--- config.mk ---
export PLATFORM = asap7
export DESIGN_NAME = game_ctrl_flat
export DESIGN_NICKNAME = d
export VERILOG_FILES = /design/src/rtl/game_ctrl_if.sv /design/src/rtl/game_ctrl.sv /design/src/flat_wrapper.sv
export SDC_FILE = /design/constraint.sdc
export NUM_CORES = 1
export LEC_CHECK = 0
export ABC_CLOCK_PERIOD_IN_PS = 250
export BUFFER_PORTS_ARGS = -buffer_cell BUFx2_ASAP7_75t_R
export CORE_MARGIN = 0.5
export CORE_UTILIZATION = 50
export CORNER = BC
export DETAILED_ROUTE_END_ITERATION = 8
export GPL_TIMING_DRIVEN = 0
export PLACE_DENSITY = 0.79
export REMOVE_ABC_BUFFERS = 1
export SLEW_MARGIN = 40
export SYNTH_ARGS = -nofsm -noshare
export SYNTH_HDL_FRONTEND = slang
export SYNTH_SLANG_ARGS = --single-unit
--- constraint.sdc ---
# times in ps, capacitances in fF
create_clock -name clk_65M -period 250 [get_ports clk_65M]
set_input_delay 50 -clock clk_65M [delete_from_list [all_inputs] [get_ports clk_65M]]
set_output_delay 50 -clock clk_65M [all_outputs]
set_load 1 [all_outputs]
--- src/rtl/game_ctrl_if.sv ---
// Status/control bundle between the game controller and the video/attacker logic.
// The controller sits on the slave modport; the video side drives the master modport.
interface game_ctrl_if;
    logic        start;
    logic [16:0] H_count;
    logic [16:0] V_count;
    logic [4:0]  atk_over;
    logic        game_stop;
    logic        game_on;
    logic [2:0]  lives;
    logic [15:0] score;
    logic [15:0] hi_score;
    logic [1:0]  state;

    modport slave (
        input  start, H_count, V_count, atk_over,
        output game_stop, game_on, lives, score, hi_score, state
    );

    modport master (
        output start, H_count, V_count, atk_over,
        input  game_stop, game_on, lives, score, hi_score, state
    );
endinterface

--- src/rtl/game_ctrl.sv ---
// Game flow controller: IDLE/PLAY/HIT/OVER sequencing, lives, frame-based score.
// Optional best-score tracking is built only when GAME_CTRL_HISCORE_EN is defined.
module game_ctrl #(
    parameter int LIVES_INIT = 3,
    parameter int HIT_FRAMES = 60,
    parameter int SCORE_DIV  = 60
) (
    input  logic         clk_65M,
    input  logic         clear,
    game_ctrl_if.slave   bus
);

    typedef enum logic [1:0] {
        IDLE = 2'd0,
        PLAY = 2'd1,
        HIT  = 2'd2,
        OVER = 2'd3
    } state_t;

    localparam logic [7:0]  DIV_LAST   = 8'(SCORE_DIV - 1);
    localparam logic [7:0]  HIT_LAST   = 8'(HIT_FRAMES - 1);
    localparam logic [2:0]  LIVES_LOAD = 3'(LIVES_INIT);
    localparam logic [15:0] SCORE_MAX  = 16'hFFFF;

    state_t      state_reg, state_next;
    logic [2:0]  lives_reg, lives_next;
    logic [15:0] score_reg, score_next;
    logic [7:0]  div_reg, div_next;
    logic [7:0]  hit_cnt_reg, hit_cnt_next;
    logic        game_stop_reg, game_on_reg;

    logic        start_meta_reg, start_sync_reg, start_prev_reg;
    logic [1:0]  arm_vld_reg;
    logic        armed_reg;

    logic        frame_tick;
    logic        start_pulse;
    logic        atk_hit;

    assign frame_tick = (bus.H_count == 17'd0) && (bus.V_count == 17'd0);
    assign atk_hit    = |bus.atk_over;

    // armed_reg only sets once the synchronized start has been seen low after
    // the pipeline refilled, so a button held through reset release cannot
    // masquerade as a rising edge.
    assign start_pulse = start_sync_reg & ~start_prev_reg & armed_reg;

    always_ff @(posedge clk_65M or negedge clear) begin
        if (!clear) begin
            start_meta_reg <= 1'b0;
            start_sync_reg <= 1'b0;
            start_prev_reg <= 1'b0;
            arm_vld_reg    <= 2'b00;
            armed_reg      <= 1'b0;
        end else begin
            start_meta_reg <= bus.start;
            start_sync_reg <= start_meta_reg;
            start_prev_reg <= start_sync_reg;
            arm_vld_reg    <= {arm_vld_reg[0], 1'b1};
            armed_reg      <= armed_reg | (arm_vld_reg[1] & ~start_sync_reg);
        end
    end

    always_comb begin
        state_next   = state_reg;
        lives_next   = lives_reg;
        score_next   = score_reg;
        div_next     = div_reg;
        hit_cnt_next = hit_cnt_reg;

        case (state_reg)
            IDLE, OVER: begin
                if (start_pulse) begin
                    state_next   = PLAY;
                    lives_next   = LIVES_LOAD;
                    score_next   = 16'd0;
                    div_next     = 8'd0;
                    hit_cnt_next = 8'd0;
                end
            end
            PLAY: begin
                if (frame_tick) begin
                    if (atk_hit) begin
                        // A hit wins over a coincident score increment.
                        lives_next   = lives_reg - 3'd1;
                        hit_cnt_next = 8'd0;
                        state_next   = (lives_reg <= 3'd1) ? OVER : HIT;
                    end else if (div_reg == DIV_LAST) begin
                        div_next = 8'd0;
                        if (score_reg != SCORE_MAX) begin
                            score_next = score_reg + 16'd1;
                        end
                    end else begin
                        div_next = div_reg + 8'd1;
                    end
                end
            end
            HIT: begin
                if (frame_tick) begin
                    if (hit_cnt_reg == HIT_LAST) begin
                        hit_cnt_next = 8'd0;
                        state_next   = PLAY;
                    end else begin
                        hit_cnt_next = hit_cnt_reg + 8'd1;
                    end
                end
            end
            default: state_next = IDLE;
        endcase
    end

    // Status flags are decoded from the next state so they change on the same
    // edge as the state itself while still coming straight from flops.
    always_ff @(posedge clk_65M or negedge clear) begin
        if (!clear) begin
            state_reg     <= IDLE;
            lives_reg     <= 3'd0;
            score_reg     <= 16'd0;
            div_reg       <= 8'd0;
            hit_cnt_reg   <= 8'd0;
            game_stop_reg <= 1'b1;
            game_on_reg   <= 1'b0;
        end else begin
            state_reg     <= state_next;
            lives_reg     <= lives_next;
            score_reg     <= score_next;
            div_reg       <= div_next;
            hit_cnt_reg   <= hit_cnt_next;
            game_stop_reg <= (state_next != PLAY);
            game_on_reg   <= (state_next == PLAY);
        end
    end

`ifdef GAME_CTRL_HISCORE_EN
    logic [15:0] hi_score_reg;

    always_ff @(posedge clk_65M or negedge clear) begin
        if (!clear) begin
            hi_score_reg <= 16'd0;
        end else if ((state_reg == PLAY) && (state_next == OVER) &&
                     (score_reg > hi_score_reg)) begin
            hi_score_reg <= score_reg;
        end
    end

    assign bus.hi_score = hi_score_reg;
`else
    assign bus.hi_score = 16'd0;
`endif

    assign bus.state     = state_reg;
    assign bus.lives     = lives_reg;
    assign bus.score     = score_reg;
    assign bus.game_stop = game_stop_reg;
    assign bus.game_on   = game_on_reg;

endmodule

--- src/flat_wrapper.sv ---
// flat-port wrapper written by rule: the top's interface ports become plain ports
module game_ctrl_flat 
#(
    parameter int LIVES_INIT = 3,
    parameter int HIT_FRAMES = 60,
    parameter int SCORE_DIV  = 60
)
  (clk_65M, clear, bus_start, bus_H_count, bus_V_count, bus_atk_over, bus_game_stop, bus_game_on, bus_lives, bus_score, bus_hi_score, bus_state);
  game_ctrl_if bus_i ();
  input  logic clk_65M;
  input  logic clear;
  input wire logic [$bits(bus_i.start)-1:0] bus_start;
  input wire logic [$bits(bus_i.H_count)-1:0] bus_H_count;
  input wire logic [$bits(bus_i.V_count)-1:0] bus_V_count;
  input wire logic [$bits(bus_i.atk_over)-1:0] bus_atk_over;
  output wire logic [$bits(bus_i.game_stop)-1:0] bus_game_stop;
  output wire logic [$bits(bus_i.game_on)-1:0] bus_game_on;
  output wire logic [$bits(bus_i.lives)-1:0] bus_lives;
  output wire logic [$bits(bus_i.score)-1:0] bus_score;
  output wire logic [$bits(bus_i.hi_score)-1:0] bus_hi_score;
  output wire logic [$bits(bus_i.state)-1:0] bus_state;
  assign bus_i.start = bus_start;
  assign bus_i.H_count = bus_H_count;
  assign bus_i.V_count = bus_V_count;
  assign bus_i.atk_over = bus_atk_over;
  assign bus_game_stop = bus_i.game_stop;
  assign bus_game_on = bus_i.game_on;
  assign bus_lives = bus_i.lives;
  assign bus_score = bus_i.score;
  assign bus_hi_score = bus_i.hi_score;
  assign bus_state = bus_i.state;
  game_ctrl #(.LIVES_INIT(LIVES_INIT), .HIT_FRAMES(HIT_FRAMES), .SCORE_DIV(SCORE_DIV)) u_core (.clk_65M(clk_65M), .clear(clear), .bus(bus_i));
endmodule
# After elaboration in Yosys (flattened, before gate mapping)

Index checks and enable logic that the tools add are counted.

Add/sub/neg operators: 4
Order comparisons: 1
Eq/ne operators: 15
Muxes and demuxes: 27
Bitwise gates (word level): 6
Reductions and logical operators: 11

Operators by type and width:

| operator                                                              | count |
|---|---|
| 16-bit two-way mux                                                    | 5 |
| 8-bit two-way mux                                                     | 8 |
| 17-bit logical NOT                                                    | 2 |
| 16-bit one-hot mux with 2 select lines                                | 1 |
| 8-bit one-hot mux with 3 select lines                                 | 1 |
| 16-bit by 1-bit adder with 16-bit output, second input constant       | 1 |
| 8-bit by 1-bit adder with 8-bit output, second input constant         | 2 |
| 8-bit by 6-bit equality test with 1-bit output, second input constant | 2 |
| 16-bit != test, second input constant                                 | 1 |
| 8-bit one-hot mux with 2 select lines                                 | 1 |
| 2-bit by 1-bit != test with 1-bit output, second input constant       | 7 |
| 4-bit AND reduction                                                   | 3 |
| 2-bit two-way mux                                                     | 5 |
| 3-bit two-way mux                                                     | 3 |
| 2-bit one-hot mux with 3 select lines                                 | 1 |
| 3-bit one-hot mux with 2 select lines                                 | 1 |
| 6-bit AND reduction                                                   | 1 |
| 5-bit OR reduction                                                    | 1 |
| 2-bit by 1-bit equality test with 1-bit output, second input constant | 2 |
| 2-bit equality test, second input constant                            | 2 |
| 1-bit bitwise AND                                                     | 3 |
| 3-bit by 1-bit <= comparator with 1-bit output, second input constant | 1 |
| 3-bit by 1-bit subtractor with 3-bit output, second input constant    | 1 |
| 2-bit logical NOT                                                     | 1 |
| 7 further kinds                                                       | 8 |

Flip-flop bits (word level): 45
Bits of input ports: 42
Output and inout port bits: 39
Logic and storage cells: 76

# Depth between registers and ports, before layout

Gate-level depths: netlist of the first run.

Depth in word-level cells: 6
Mapped depth: 9
Gate-level depth less buffers: 6

# Worst setup path after synthesis of the first run

OpenSTA, ideal clock, no wires.

Path kind: register to register
Start: register u_core.score_reg[1] (netlist: u_core.bus.score[1])
End: register u_core.score_reg[8] (netlist: u_core.bus.score[8])
Library setup time: 15.3 ps
Data arrival time: 238.4 ps
Required time: 234.7 ps
Slack: -3.7 ps
Cell stages (with the launch flop): 10
Path buffers: 3
Period minus slack after synthesis: 253.7 ps
Cell sequence: DFFASRHQNx1 > BUFx6f > OR4x2 > OR3x1 > BUFx6f > OR4x1 > OA211x2 > BUFx3 > AND3x1 > OAI22x1

Cells in the longest elaborated chain, start to end: 6
Elaborated cells on any way between the ends: 9
Classes of those cells: 1 x add/sub; 2 x eq/ne; 5 x mux; 1 x reduce/logical

RTL lines:

| element                                  | RTL line         | RTL |
|---|---|---|
| from (decl)                              | game_ctrl.sv:27  | `logic [15:0] score_reg, score_next;` |
| from (signal assigned)                   | game_ctrl.sv:126 | `score_reg <= score_next;` |
| 16-bit by 1-bit adder with 16-bit output | game_ctrl.sv:91  | `score_next = score_reg + 16'd1;` |
| 16-bit two-way mux                       | game_ctrl.sv:90  | `if (score_reg != SCORE_MAX) begin` |
| 16-bit two-way mux                       | game_ctrl.sv:88  | `end else if (div_reg == DIV_LAST) begin` |
| 16-bit two-way mux                       | game_ctrl.sv:83  | `if (atk_hit) begin` |
| 16-bit two-way mux                       | game_ctrl.sv:82  | `if (frame_tick) begin` |
| 16-bit one-hot mux with 2 select lines   | game_ctrl.sv:71  | `case (state_reg)` |

Parallel ways exist; a longest one is shown, timed or not. The select of a mux whose other input is x is not followed.
A chain may end at the register's enable or synchronous reset.

# Worst setup path after layout of the first run

Start: register u_core.state_reg[0] (netlist: u_core.bus.state[0])
End: register u_core.score_reg[10] (netlist: u_core.bus.score[10])

Cells in the longest elaborated chain, start to end: 4
Elaborated cells on any way between the ends: 12
Classes of those cells: 7 x eq/ne; 1 x mux; 4 x reduce/logical

RTL lines:

| element                                                                                                | RTL line         | RTL |
|---|---|---|
| from (decl)                                                                                            | game_ctrl.sv:25  | `state_t state_reg, state_next;` |
| from (signal assigned)                                                                                 | game_ctrl.sv:124 | `state_reg <= state_next;` |
| 2-bit equality test / 2-bit logical NOT (equally long branches)                                        | game_ctrl.sv:71  |  |
| 2-bit OR reduction                                                                                     | game_ctrl.sv:71  |  |
| 2-bit by 1-bit != test with 1-bit output (no source line) / 2-bit nonzero test (equally long branches) | n/a              |  |
| 6-bit AND reduction (no source line)                                                                   | n/a              |  |

Parallel ways exist; a longest one is shown, timed or not.

==> results of run 1 <==
==> critical path: stages, from the launching register on <==
cell and delay (ps):
DFFASRHQNx1 52, BUFx4f 24, XNOR2x2 23, AND4x1 31, AO21x2 22, OA211x2 32, NAND3x2 10, BUFx6f 18
OAI22x1 13
==> cell type report <==
class / instances / area [µm²]
multi-input combinational: 212 / 22.7
fill: 478 / 32.7
timing repair buffer: 76 / 5.80
tap: 68 / 1.98
inverter: 47 / 2.07
sequential: 45 / 17.1
clock buffer: 7 / 0.612
clock inverter: 1 / 0.0729
tie: 62 / 2.71
==> worst max-delay path by stage <==
| stage | from | to | slack [ps] | depth (start not counted) |
|---|---|---|---|---|
| after floorplan | u_core.bus.state[0] | u_core.bus.score[9] | -30 | 6 |
| after global placement | u_core.bus.state[0] | u_core.bus.score[9] | -63 | 6 |
| after detailed placement | u_core.bus.state[0] | u_core.bus.score[9] | -64 | 6 |
| after CTS | u_core.bus.state[0] | u_core.bus.score[10] | 0.08 | 8 |
| after global routing | u_core.bus.state[0] | u_core.bus.score[12] | 0.4 | 8 |
| final | u_core.bus.state[0] | u_core.bus.score[10] | 5 | 8 |
==> cell usage in the layout, fill, tap and decap left out, types with 2 or more instances in the layout <==
cell	n
AND2x2	5
AND3x1	21
AND4x1	6
AND5x1	4
AO21x1	7
AO22x1	3
AO31x2	2
AO32x1	8
AOI211x1	2
AOI21x1	5
BUFx2	70
BUFx3	10
DFFASRHQNx1	45
INVx1	46
NAND2x1	12
NAND3x1	2
NOR2x1	15
NOR3x1	3
OA211x2	4
OA21x2	12
OAI21x1	9
OAI22x1	13
OR2x2	12
OR2x4	2
OR3x1	26
OR3x4	3
OR4x1	19
OR4x2	4
OR5x1	4
TIEHIx1	46
TIELOx1	16
==> cell families after synthesis <==
logic type	count (synthesis)	share of synthesized area, %
flip-flops	45	38.6
AND/OR/NAND/NOR	142	31.4
XOR/XNOR	1	0.362
buffers and inverters	78	10.5
other	2	0.198
AO/OA/AOI/OAI	68	18.9
==> cells in the mapped netlist <==
cell type    number  area share (%)
OAI22x1          13             4.3
INVx1            47             4.6
AND3x1           21             4.2
AO21x1            8             1.6
OR5x1             4             1.1
TIELOx1           1           0.099
AO221x1           1            0.33
NAND2x1          13             2.6
AO22x1            3            0.89
BUFx6f            2            0.66
AOI211x1          2            0.79
OR4x1            19             4.4
XNOR2x2           1            0.36
AND5x1            4             1.1
DFFASRHQNx1      45              39
BUFx12f           1            0.59
NOR3x1            3             1.1
OR3x1            27             5.3
AOI22x1           1            0.33
OA211x2           3            0.79
AO32x1            8             2.1
BUFx3             1            0.20
BUFx2            27             4.4
NOR2x1           15             3.0
OA21x2           12             2.8
OAI21x1           9             2.4
AND4x1            6             1.4
OR2x4             2            0.53
TIEHIx1           1           0.099
OR4x2             4             1.1
NAND3x2           1            0.66
AND2x2            6             1.2
OR3x4             3            0.89
NAND3x1           2            0.72
OR2x2            12             2.4
AO33x2            1            0.33
AOI21x1           5             1.3
AO31x2            2             1.1
==> routing by layer <==
layer	vias to the layer above	GRT usage [%]	part of all wire, %
M7	-	0	0
M6	0	0	0
M5	0	3.30	5.7
M4	69	2.41	9.9
M3	283	19.3	50
M2	1885	23.7	34
M1	1346	-	-
==> report_power, final <==
part / internal [W] / switching [W] / leakage, nW
registers: 0.000198 / 0.000000751 / 5.28
clock network: 0.0000525 / 0.0000873 / 0.462
logic: 0.0000132 / 0.0000207 / 27.2
total: 0.000263 / 0.000109 / 33.0
==> metrics by stage <==
step                cells  hold slack (ps)  setup WS [ps]  total power (W)
floorplan             365             24.2          -30.1         0.000218
global placement      497             30.9          -63.1         0.000238
detailed placement    497             31.3          -63.6         0.000238
CTS                   518             4.51         0.0814         0.000375
global route          518             2.00          0.357         0.000384
finish                518             5.18           4.98         0.000372
==> timing repair <==
item / CTS / global route
gates cloned: 1 / 0
setup buffers: 12 / 0
hold buffers: 0 / 0
resized for setup: 2 / 4
pin swaps: 3 / 1
setup endpoints to repair: 34 / 16
==> results.md, run 1 <==
* CTS Root Cell: BUFx2
* Final Skew at around 4.4 ps
* Cell count after synthesis at 336
* Routed Antenna Nets at 0
* CTS sink count at 45
* Max reg flops at 16
* Setup TNS at 0 ps
* Hold path cells at 1
* Unrepaired setup endpoints after global routing: no
* M2 wire length at 302 µm
* Sequential area share after synthesis at 38.6%
* Final Util at 61.8%
* Drt pass-1 iters at 4
* Fin. Hold Viols at 0
* Wire per inst at 1.69 µm
* Worst-case reg-to-reg path depth at 8
* Syn avg cell area at ~0.13 µm²
* H-tree Lvls at 2
* DR WL M3 at 438 µm
* Final Cell Area at 53.0 µm²
* Period minus WS final at between 200 and 250 ps
* Tightest Hold Check Type: in2reg
* WL final at 878 µm
* Post-synth cell types at 38
* Arr. time, crit path at between 200 and 300 ps
* Die area at about 110 µm²
* Die H at 10.4 µm
* Number of DRC markers in iteration 0 at 37
* Worst Hold Path EP: u_core.start_meta_reg
* FF-to-FF End: u_core.bus.score[10]
* Num CTS Buffers at 5
* Clock latency on the worst-skew pair at 41 ps
* Slew @ Worst Pin at around 150 ps
* First-pass GRT wire length at 1430 µm
* Hold Startpoint: bus_start
* M4 routed WL at 87 µm
* Rel. slew slack at about half
* Tot GR Track Use at 9.91%
* Max VDD drop at 0.00201 V
* Power per standard cell area at roughly 7000 nW/µm²
* Reg clk slew, reported paths at around 30 ps
* Final setup violating endpoints at 0
* WS Path Type: reg2reg
* HPWL after detailed placement at approximately 620 µm
* Layout cell share with drive strength beyond 1 at 30.2%
* Yosys warns at 1
* Cell area after synthesis at 44.3 µm²
* R2R setup slack at around 5 ps
* Crit end category: flop
* Max_cap viols at 0
* Worst Path Required at 277 ps
* Status: complete, no violations
* Via density at between 6 and 7
* Total number of vias at 3583
* Vias in the first global route at 3303
* Startpoint types: flop
* Row count at 34
* Yosys reg bits at 45
* GPL Wtd Cong at 0.561
* Fmax at between 4000 and 5000 MHz
* CP Max Fanout at 14
* Largest net degree at the start of global routing at 46
* IO Port Bufs at between 60 and 70
* DRC violations left at 0
* IO Pins at 81
* Synth-to-Final Area Change at 19.8%
* Starting Density at 51.6%
* Nets at 491
* Die W at 10.4 µm
* Placed Area at 50.9 µm²
* Core area at 85.8 µm²
* Fin crit share at 98.0%
* TritonCTS clock tree: built
* Clock buffer depth at 2
* LEAKAGE at 33.0 nW
* GRT overflow at 0
* R2R Path Start: u_core.bus.state[0]
* Slew Viols, Final at 0
* Inserted Diodes at 0
Note: power is estimated with default switching activity, not from simulation.
==> run 2, diff against run 1 <==
==> constraint.sdc (replaced) <==
# times in ps, capacitances in fF
create_clock -name clk_65M -period 250 [get_ports clk_65M]
set_input_delay 0 -clock clk_65M [delete_from_list [all_inputs] [get_ports clk_65M]]
set_output_delay 0 -clock clk_65M [all_outputs]
set_load 1 [all_outputs]
==> results.md, run 2 (synthesized netlist as in run 1, its figures left out) <==
* Startpoint types: flop
* M4 usage at 2.44% (+0.037 points)
* Core area at 85.8 µm² (unchanged)
* Drt pass-1 iters at 4 (unchanged)
* Total number of vias at 3623 (+1.1%)
* Tightest Hold Check Type: in2reg
* TritonCTS clock tree: built
* Slew Viols, Final at 0 (unchanged)
* Max reg flops at 16 (unchanged)
* Die H at 10.4 µm (unchanged)
* Unrepaired setup endpoints after global routing: no
* Fin. Hold Viols at 0 (unchanged)
* Tot GR Track Use at 10.1% (+0.15 points)
* Period minus WS final at 246 ps (+0.515 ps)
* Tot Pwr at 0.000376 W (+0.94%)
* Worst-path cell chain: BUFx4f, XNOR2x2, AND4x1, AO21x2, OA211x2, NAND3x2, BUFx6f, OAI22x1
* Layout cell share with drive strength beyond 1 at 31.4% (+1.2 points)
* Fmax at 4070 MHz (-0.21%)
* Placement Setup Slack at -63.6 ps (unchanged)
* WL final at 880 µm (+0.23%)
* Commonest non-fill, non-tap cell in the layout: BUFx2
* Sequential Area at 17.1 µm² (unchanged)
* Starting Density at 51.6% (unchanged)
* Nets at 499 (+1.6%)
* Num CTS Buffers at 5 (unchanged)
* Die W at 10.4 µm (unchanged)
* Via density at 6.89 (-0.42%)
* Arr. time, crit path at 273 ps (about the same)
* Reg clk slew, reported paths at 32 ps (about the same)
* Final setup margin at 4.46 ps (-0.515 ps)
* HPWL after detailed placement at 622 µm (unchanged)
* Synth-to-Final Area Change at 21.1%
* Slew @ Worst Pin at 114 ps (-40.2 ps)
* Vias in the first global route at 3341 (+1.2%)
* IO Port Bufs at 64 (unchanged)
* M2 Use GR at 23.7% (-0.027 points)
* Max VDD drop at 0.00202 V (+0.74%)
* CTS sink count at 45 (unchanged)
* DRC violations left at 0 (unchanged)
* Fin crit share at 98.2% (+0.21 points)
* Global Route M3 Usage at 20.0% (+0.62 points)
* Status: complete, no violations
* Largest net degree at the start of global routing at 35 (-24%)
* Inserted Diodes at 0 (unchanged)
* Rel. slew slack at 64.3% (+13 points)
* CP Max Fanout at 14 (unchanged)
* Final setup violating endpoints at 0 (unchanged)
* Clock buffer depth at 2 (unchanged)
* Worst Path Required at 277 ps (about the same)
* GRT overflow at 0 (unchanged)
* WS Path Type: reg2reg
* R2R setup slack at 4 ps (about the same)
* Number of fill cells at 479 (+0.21%)
* CTS Root Cell: BUFx2
* Multi-input logic area at 22.7 µm² (unchanged)
* Max incr delay on CP at 52 ps (about the same)
* Row count at 34 (unchanged)
* Max_cap viols at 0 (unchanged)
* GPL Wtd Cong at 0.561 (unchanged)
* Gr busiest metal: M2
* LEAKAGE at 33.3 nW (+1.1%)
* Clock latency on the worst-skew pair at 42 ps (about the same)
* IO Pins at 81 (unchanged)
* Routed Antenna Nets at 0 (unchanged)
* Number of DRC markers in iteration 0 at 54 (+46%)
* Power per standard cell area at 7010 nW/µm² (-0.15%)
* Final Skew at 4.97 ps (+0.562 ps)
* Wire per inst at 1.67 µm (-1.3%)
* H-tree Lvls at 2 (unchanged)
* Most frequent cells in the layout: BUFx2, INVx1, TIEHIx1
* First-pass GRT wire length at 1450 µm (+1.3%)
* Slowest-stage cell, CP: DFFASRHQNx1
* Crit end category: flop
* Die area at 108 µm² (unchanged)
==> run 2: changes by cell type in the layout (fill, tap and decap cells not counted), sizes merged <==
cell	previous run	this run
BUF	83	91
==> run 2: path summary, 6_finish.rpt <==
path / from / end / cells after the start
max in group asynchronous: clear / u_core.div_reg[3] / 5
min in group asynchronous: clear / u_core.div_reg[5] / 4
worst max-delay path: u_core.bus.state[0] / u_core.bus.score[10] / 8
worst min register to register: u_core.arm_vld_reg[0] / u_core.arm_vld_reg[1] / 1
worst min-delay path: bus_start / u_core.start_meta_reg / 5
worst max register to register: u_core.bus.state[0] / u_core.bus.score[10] / 8
==> run 2: what timing repair did <==
action	in CTS	in global routing
endpoints found under the hold margin	45	0
hold buffers	8	0
setup buffers	12	0
cloned	1	0
setup endpoints to repair	34	16
pin swaps	3	1
gates resized for setup	2	4
==> run 2: metal layers <==
layer	routed length (µm)	share of wire, %
M3	445	51
M5	49	5.6
M4	81	9.2
M6	0	0
M2	303	34
M7	0	0
==> run 2: layout make-up <==
| cell class | instances | area share, % |
|---|---|---|
| well taps | 68 | 3.70 |
| tie cells | 62 | 5.06 |
| clock buffers | 7 | 1.14 |
| multi-input cells | 212 | 42.4 |
| repair buffers | 84 | 11.9 |
| clock inverters | 1 | 0.136 |
| inverters | 47 | 3.86 |
| flip-flops and latches | 45 | 31.8 |
==> run 2: worst max-delay path, delay by kind of cell, from the launching register on <==
kind	cells	cell delay (ps)
AOI/OAI and AO/OA	3	67
DFF	1	52
buffers and inverters	2	42
and+or+nand+nor	2	41
xor gates and xnor gates	1	23
==> run 2: power breakdown <==
part	internal, W	switching [W]
Combinational	0.0000153	0.0000213
Clock	0.0000526	0.0000883
Sequential	0.000197	0.000000753
==> run 2: through the flow <==
stage          area, µm²  util [%]  hold slack, ps  instances  TNS [ps]
2_1_floorplan       44.3         -           -25.8        365      -454
3_3_place_gp        50.9      59.4            1.06        497     -1337
3_5_place_dp        50.9      59.4            1.13        497     -1381
4_1_cts             53.4      62.3            1.80        526         0
5_1_grt             53.6      62.5          0.0693        526         0
6_report            53.6      62.5            2.56        526         0
==> run 3, diff against run 2 <==
Settings changed: ABC_AREA from default to 1, CORE_UTILIZATION 50 to 51.
==> results.md, run 3 <==
* WL final at 857 µm (-2.6%)
* Via density at 6.07 (-12%)
* Post-synth top area share at 35.4% (-3.2 points)
* Starting Density at 52.8% (+1.2 points)
* Synth area leaders: DFFASRHQNx1, OAI21x1, NOR2x1
* Fin. Hold Viols at 0 (unchanged)
* R2R Path Start: u_core.bus.state[0]
* Synth-to-Final Area Change at 21.8%
* Num CTS Buffers at 5 (unchanged)
* Fin crit share at 95.6% (-2.6 points)
* CTS sink count at 45 (unchanged)
* Power per standard cell area at 10400 nW/µm² (+48%)
* First-pass GRT wire length at 1420 µm (-2.0%)
* Wire per inst at 1.48 µm (-11%)
* Period minus WS final at 239 ps (-6.48 ps)
* R2R setup slack at 11 ps (+6 ps)
* Combinational power share at 33.2% (+23 points)
* Max reg flops at 16 (unchanged)
* CTS Root Cell: BUFx2
* WS Path Type: reg2reg
* Worst Path Required at 287 ps (+10 ps)
* Tightest Hold Check Type: in2reg
* Slew @ Worst Pin at 144 ps (+30.1 ps)
* Vias in the first global route at 3397 (+1.7%)
* Count leader, synth: OAI21x1
* Number of DRC markers in iteration 0 at 42 (-22%)
* LEAKAGE at 32.7 nW (-2.0%)
* IO Pins at 81 (unchanged)
* Die area at 115 µm² (+6.1%)
* Inserted Diodes at 0 (unchanged)
* Reg clk slew, reported paths at 31 ps (about the same)
* Sequential area share after synthesis at 35.4% (-3.2 points)
* Yosys warns at 1 (unchanged)
* Final setup margin at 10.9 ps (+6.48 ps)
* Cell count after synthesis at 369 (+9.8%)
* Clock latency on the worst-skew pair at 41 ps (about the same)
* Final Non-Filler Cells at 578 (+9.9%)
* Inst Count DP at 538 (+8.2%)
* FF-to-FF End: u_core.hit_cnt_reg[1]
* Async set-reset flop share out of synthesis at 100% (unchanged)
* Multi-input logic area at 26.1 µm² (+15%)
* Cell area after synthesis at 48.2 µm² (+8.9%)
* Commonest non-fill, non-tap cell in the layout: BUFx2
* Post-synth top area cell: DFFASRHQNx1
* Fmax at 4180 MHz (+2.7%)
* Reg power frac at 43.6% (-9.2 points)
* Placement Setup Slack at -50.6 ps (+13.1 ps)
* Slew Viols, Final at 0 (unchanged)
* Max_cap viols at 0 (unchanged)
* GPL Wtd Cong at 0.530 (-5.5%)
* Die H at 10.7 µm (+3.0%)
* Largest net degree at the start of global routing at 41 (+17%)
* Total number of vias at 3506 (-3.2%)
* Crit end category: flop
* CP Launch Point: u_core.bus.state[0]
* Nets at 549 (+10%)
* Max VDD drop at 0.00431 V (+110%)
* GRT overflow at 0 (unchanged)
* Row count at 35 (+2.9%)
* Rel. slew slack at 54.9% (-9.4 points)
* IO Port Bufs at 64 (unchanged)
* Clock power frac at 23.2% (-14 points)
* Post-synth cell types at 34 (-11%)
* Layout cell share with drive strength beyond 1 at 29.3% (-2.1 points)
* Worst-case reg-to-reg path depth at 9 (+1)
* Syn avg cell area at 0.131 µm² (-0.81%)
* Tot GR Track Use at 9.55% (-0.51 points)
* Top post-synthesis cells by count: OAI21x1, NOR2x1, DFFASRHQNx1, INVx1, NAND2x1
* Number of fill cells at 511 (+6.7%)
* Sequential Area at 17.1 µm² (unchanged)
* Startpoint types: flop
* Drt pass-1 iters at 2 (-2)
* Clock buffer depth at 2 (unchanged)
* P_sw at 0.000227 W (+110%)
* Total internal power at 0.000382 W (+44%)
* CP Capture Point: u_core.hit_cnt_reg[1]
* DRC violations left at 0 (unchanged)
* Most frequent cells in the layout: BUFx2, OAI21x1, NOR2x1
* HPWL after detailed placement at 621 µm (-0.13%)
* Main flop type after synthesis: DFFASRHQNx1
* H-tree Lvls at 2 (unchanged)
* TritonCTS clock tree: built
* CP Max Fanout at 9 (-5)
* Yosys reg bits at 45 (unchanged)
* Switching part of the total at 37.3% (+7.9 points)
* Unrepaired setup endpoints after global routing: no
* Die W at 10.7 µm (+3.0%)
* Final setup violating endpoints at 0 (unchanged)
* Arr. time, crit path at 276 ps (+4 ps)
* Status: complete, no violations
* Routed Antenna Nets at 0 (unchanged)
* Final Skew at 3.94 ps (-1.03 ps)
* Core area at 91.3 µm² (+6.5%)
==> run 3: cell families (layout without fill, tap and decap cells) <==
kind of cell,Yosys count,count (layout),synth area share (%)
DFF,45,45,35.4
AOI/OAI and AO/OA,86,86,19.9
buffers and inverters,79,156,11.0
other,2,62,0.181
xor gates and xnor gates,8,8,2.66
and+or+nand+nor,149,151,30.9
==> run 3: layout make-up <==
cell class / instances / area share (%)
clock buffers: 7 / 1.04
clock inverters: 1 / 0.124
inverters: 54 / 4.74
multi-input cells: 245 / 44.4
flip-flops and latches: 45 / 29.1
well taps: 70 / 3.48
tie cells: 62 / 4.62
repair buffers: 94 / 12.5
==> run 3: what timing repair did <==
item	in CTS	in global routing
setup buffers	13	9
pin swaps	2	1
cloned	2	0
endpoints found under the setup margin	23	11
hold endpoints to repair	46	0
hold buffers	8	0
resized for setup	1	0
==> run 3: through the flow <==
stage	hold WS, ps	cell area (µm²)	setup TNS [ps]	power (W)	utilization (%)
finish	3.13	58.7	0	0.000609	64.3
global route	1.56	58.7	0	0.000632	64.3
CTS	2.09	57.9	0	0.000613	63.4
detailed placement	1.10	55.0	-817	0.000467	60.2
global placement	1.06	55.0	-800	0.000463	60.2
floorplan	-25.8	48.3	-181	0.000418	-
==> run 3: worst min path at each step <==
stage	startpoint	end	cells after the start	slack, ps
3_5_place_dp	bus_start	u_core.start_meta_reg	1	1
2_1_floorplan	clear	u_core.bus.game_stop	0	-26
4_1_cts	bus_start	u_core.start_meta_reg	5	2
5_1_grt	bus_start	u_core.start_meta_reg	5	2
6_report	bus_start	u_core.start_meta_reg	5	3
3_3_place_gp	bus_start	u_core.start_meta_reg	1	1
==> run 3: power by group through the flow <==
| stage | registers (W) | logic (W) | clock network, W |
|---|---|---|---|
| after floorplan | 0.000270 | 0.000149 | 0 |
| after global placement | 0.000273 | 0.000191 | 0 |
| after detailed placement | 0.000274 | 0.000194 | 0 |
| after CTS | 0.000266 | 0.000203 | 0.000144 |
| after global routing | 0.000268 | 0.000213 | 0.000150 |
| final | 0.000266 | 0.000202 | 0.000141 |
==> run 3: worst max-delay path, stage by stage, from the launching register on <==
cell         delay [ps]
DFFASRHQNx1          54
BUFx3                22
NAND2x1              21
INVx1                26
OR3x1                25
OA21x2               18
INVx4                14
NOR2x1               17
INVx2                21
OAI21x1              10
==> run 3: per-layer routing <==
metal / wire length [µm] / GRT usage, % / vias to the layer above
M4: 68 / 2.27 / 52
M1: - / - / 1377
M6: 0 / 0 / 0
M7: 0 / 0 / -
M5: 36 / 2.02 / 0
M2: 297 / 20.5 / 1883
M3: 454 / 21.4 / 194
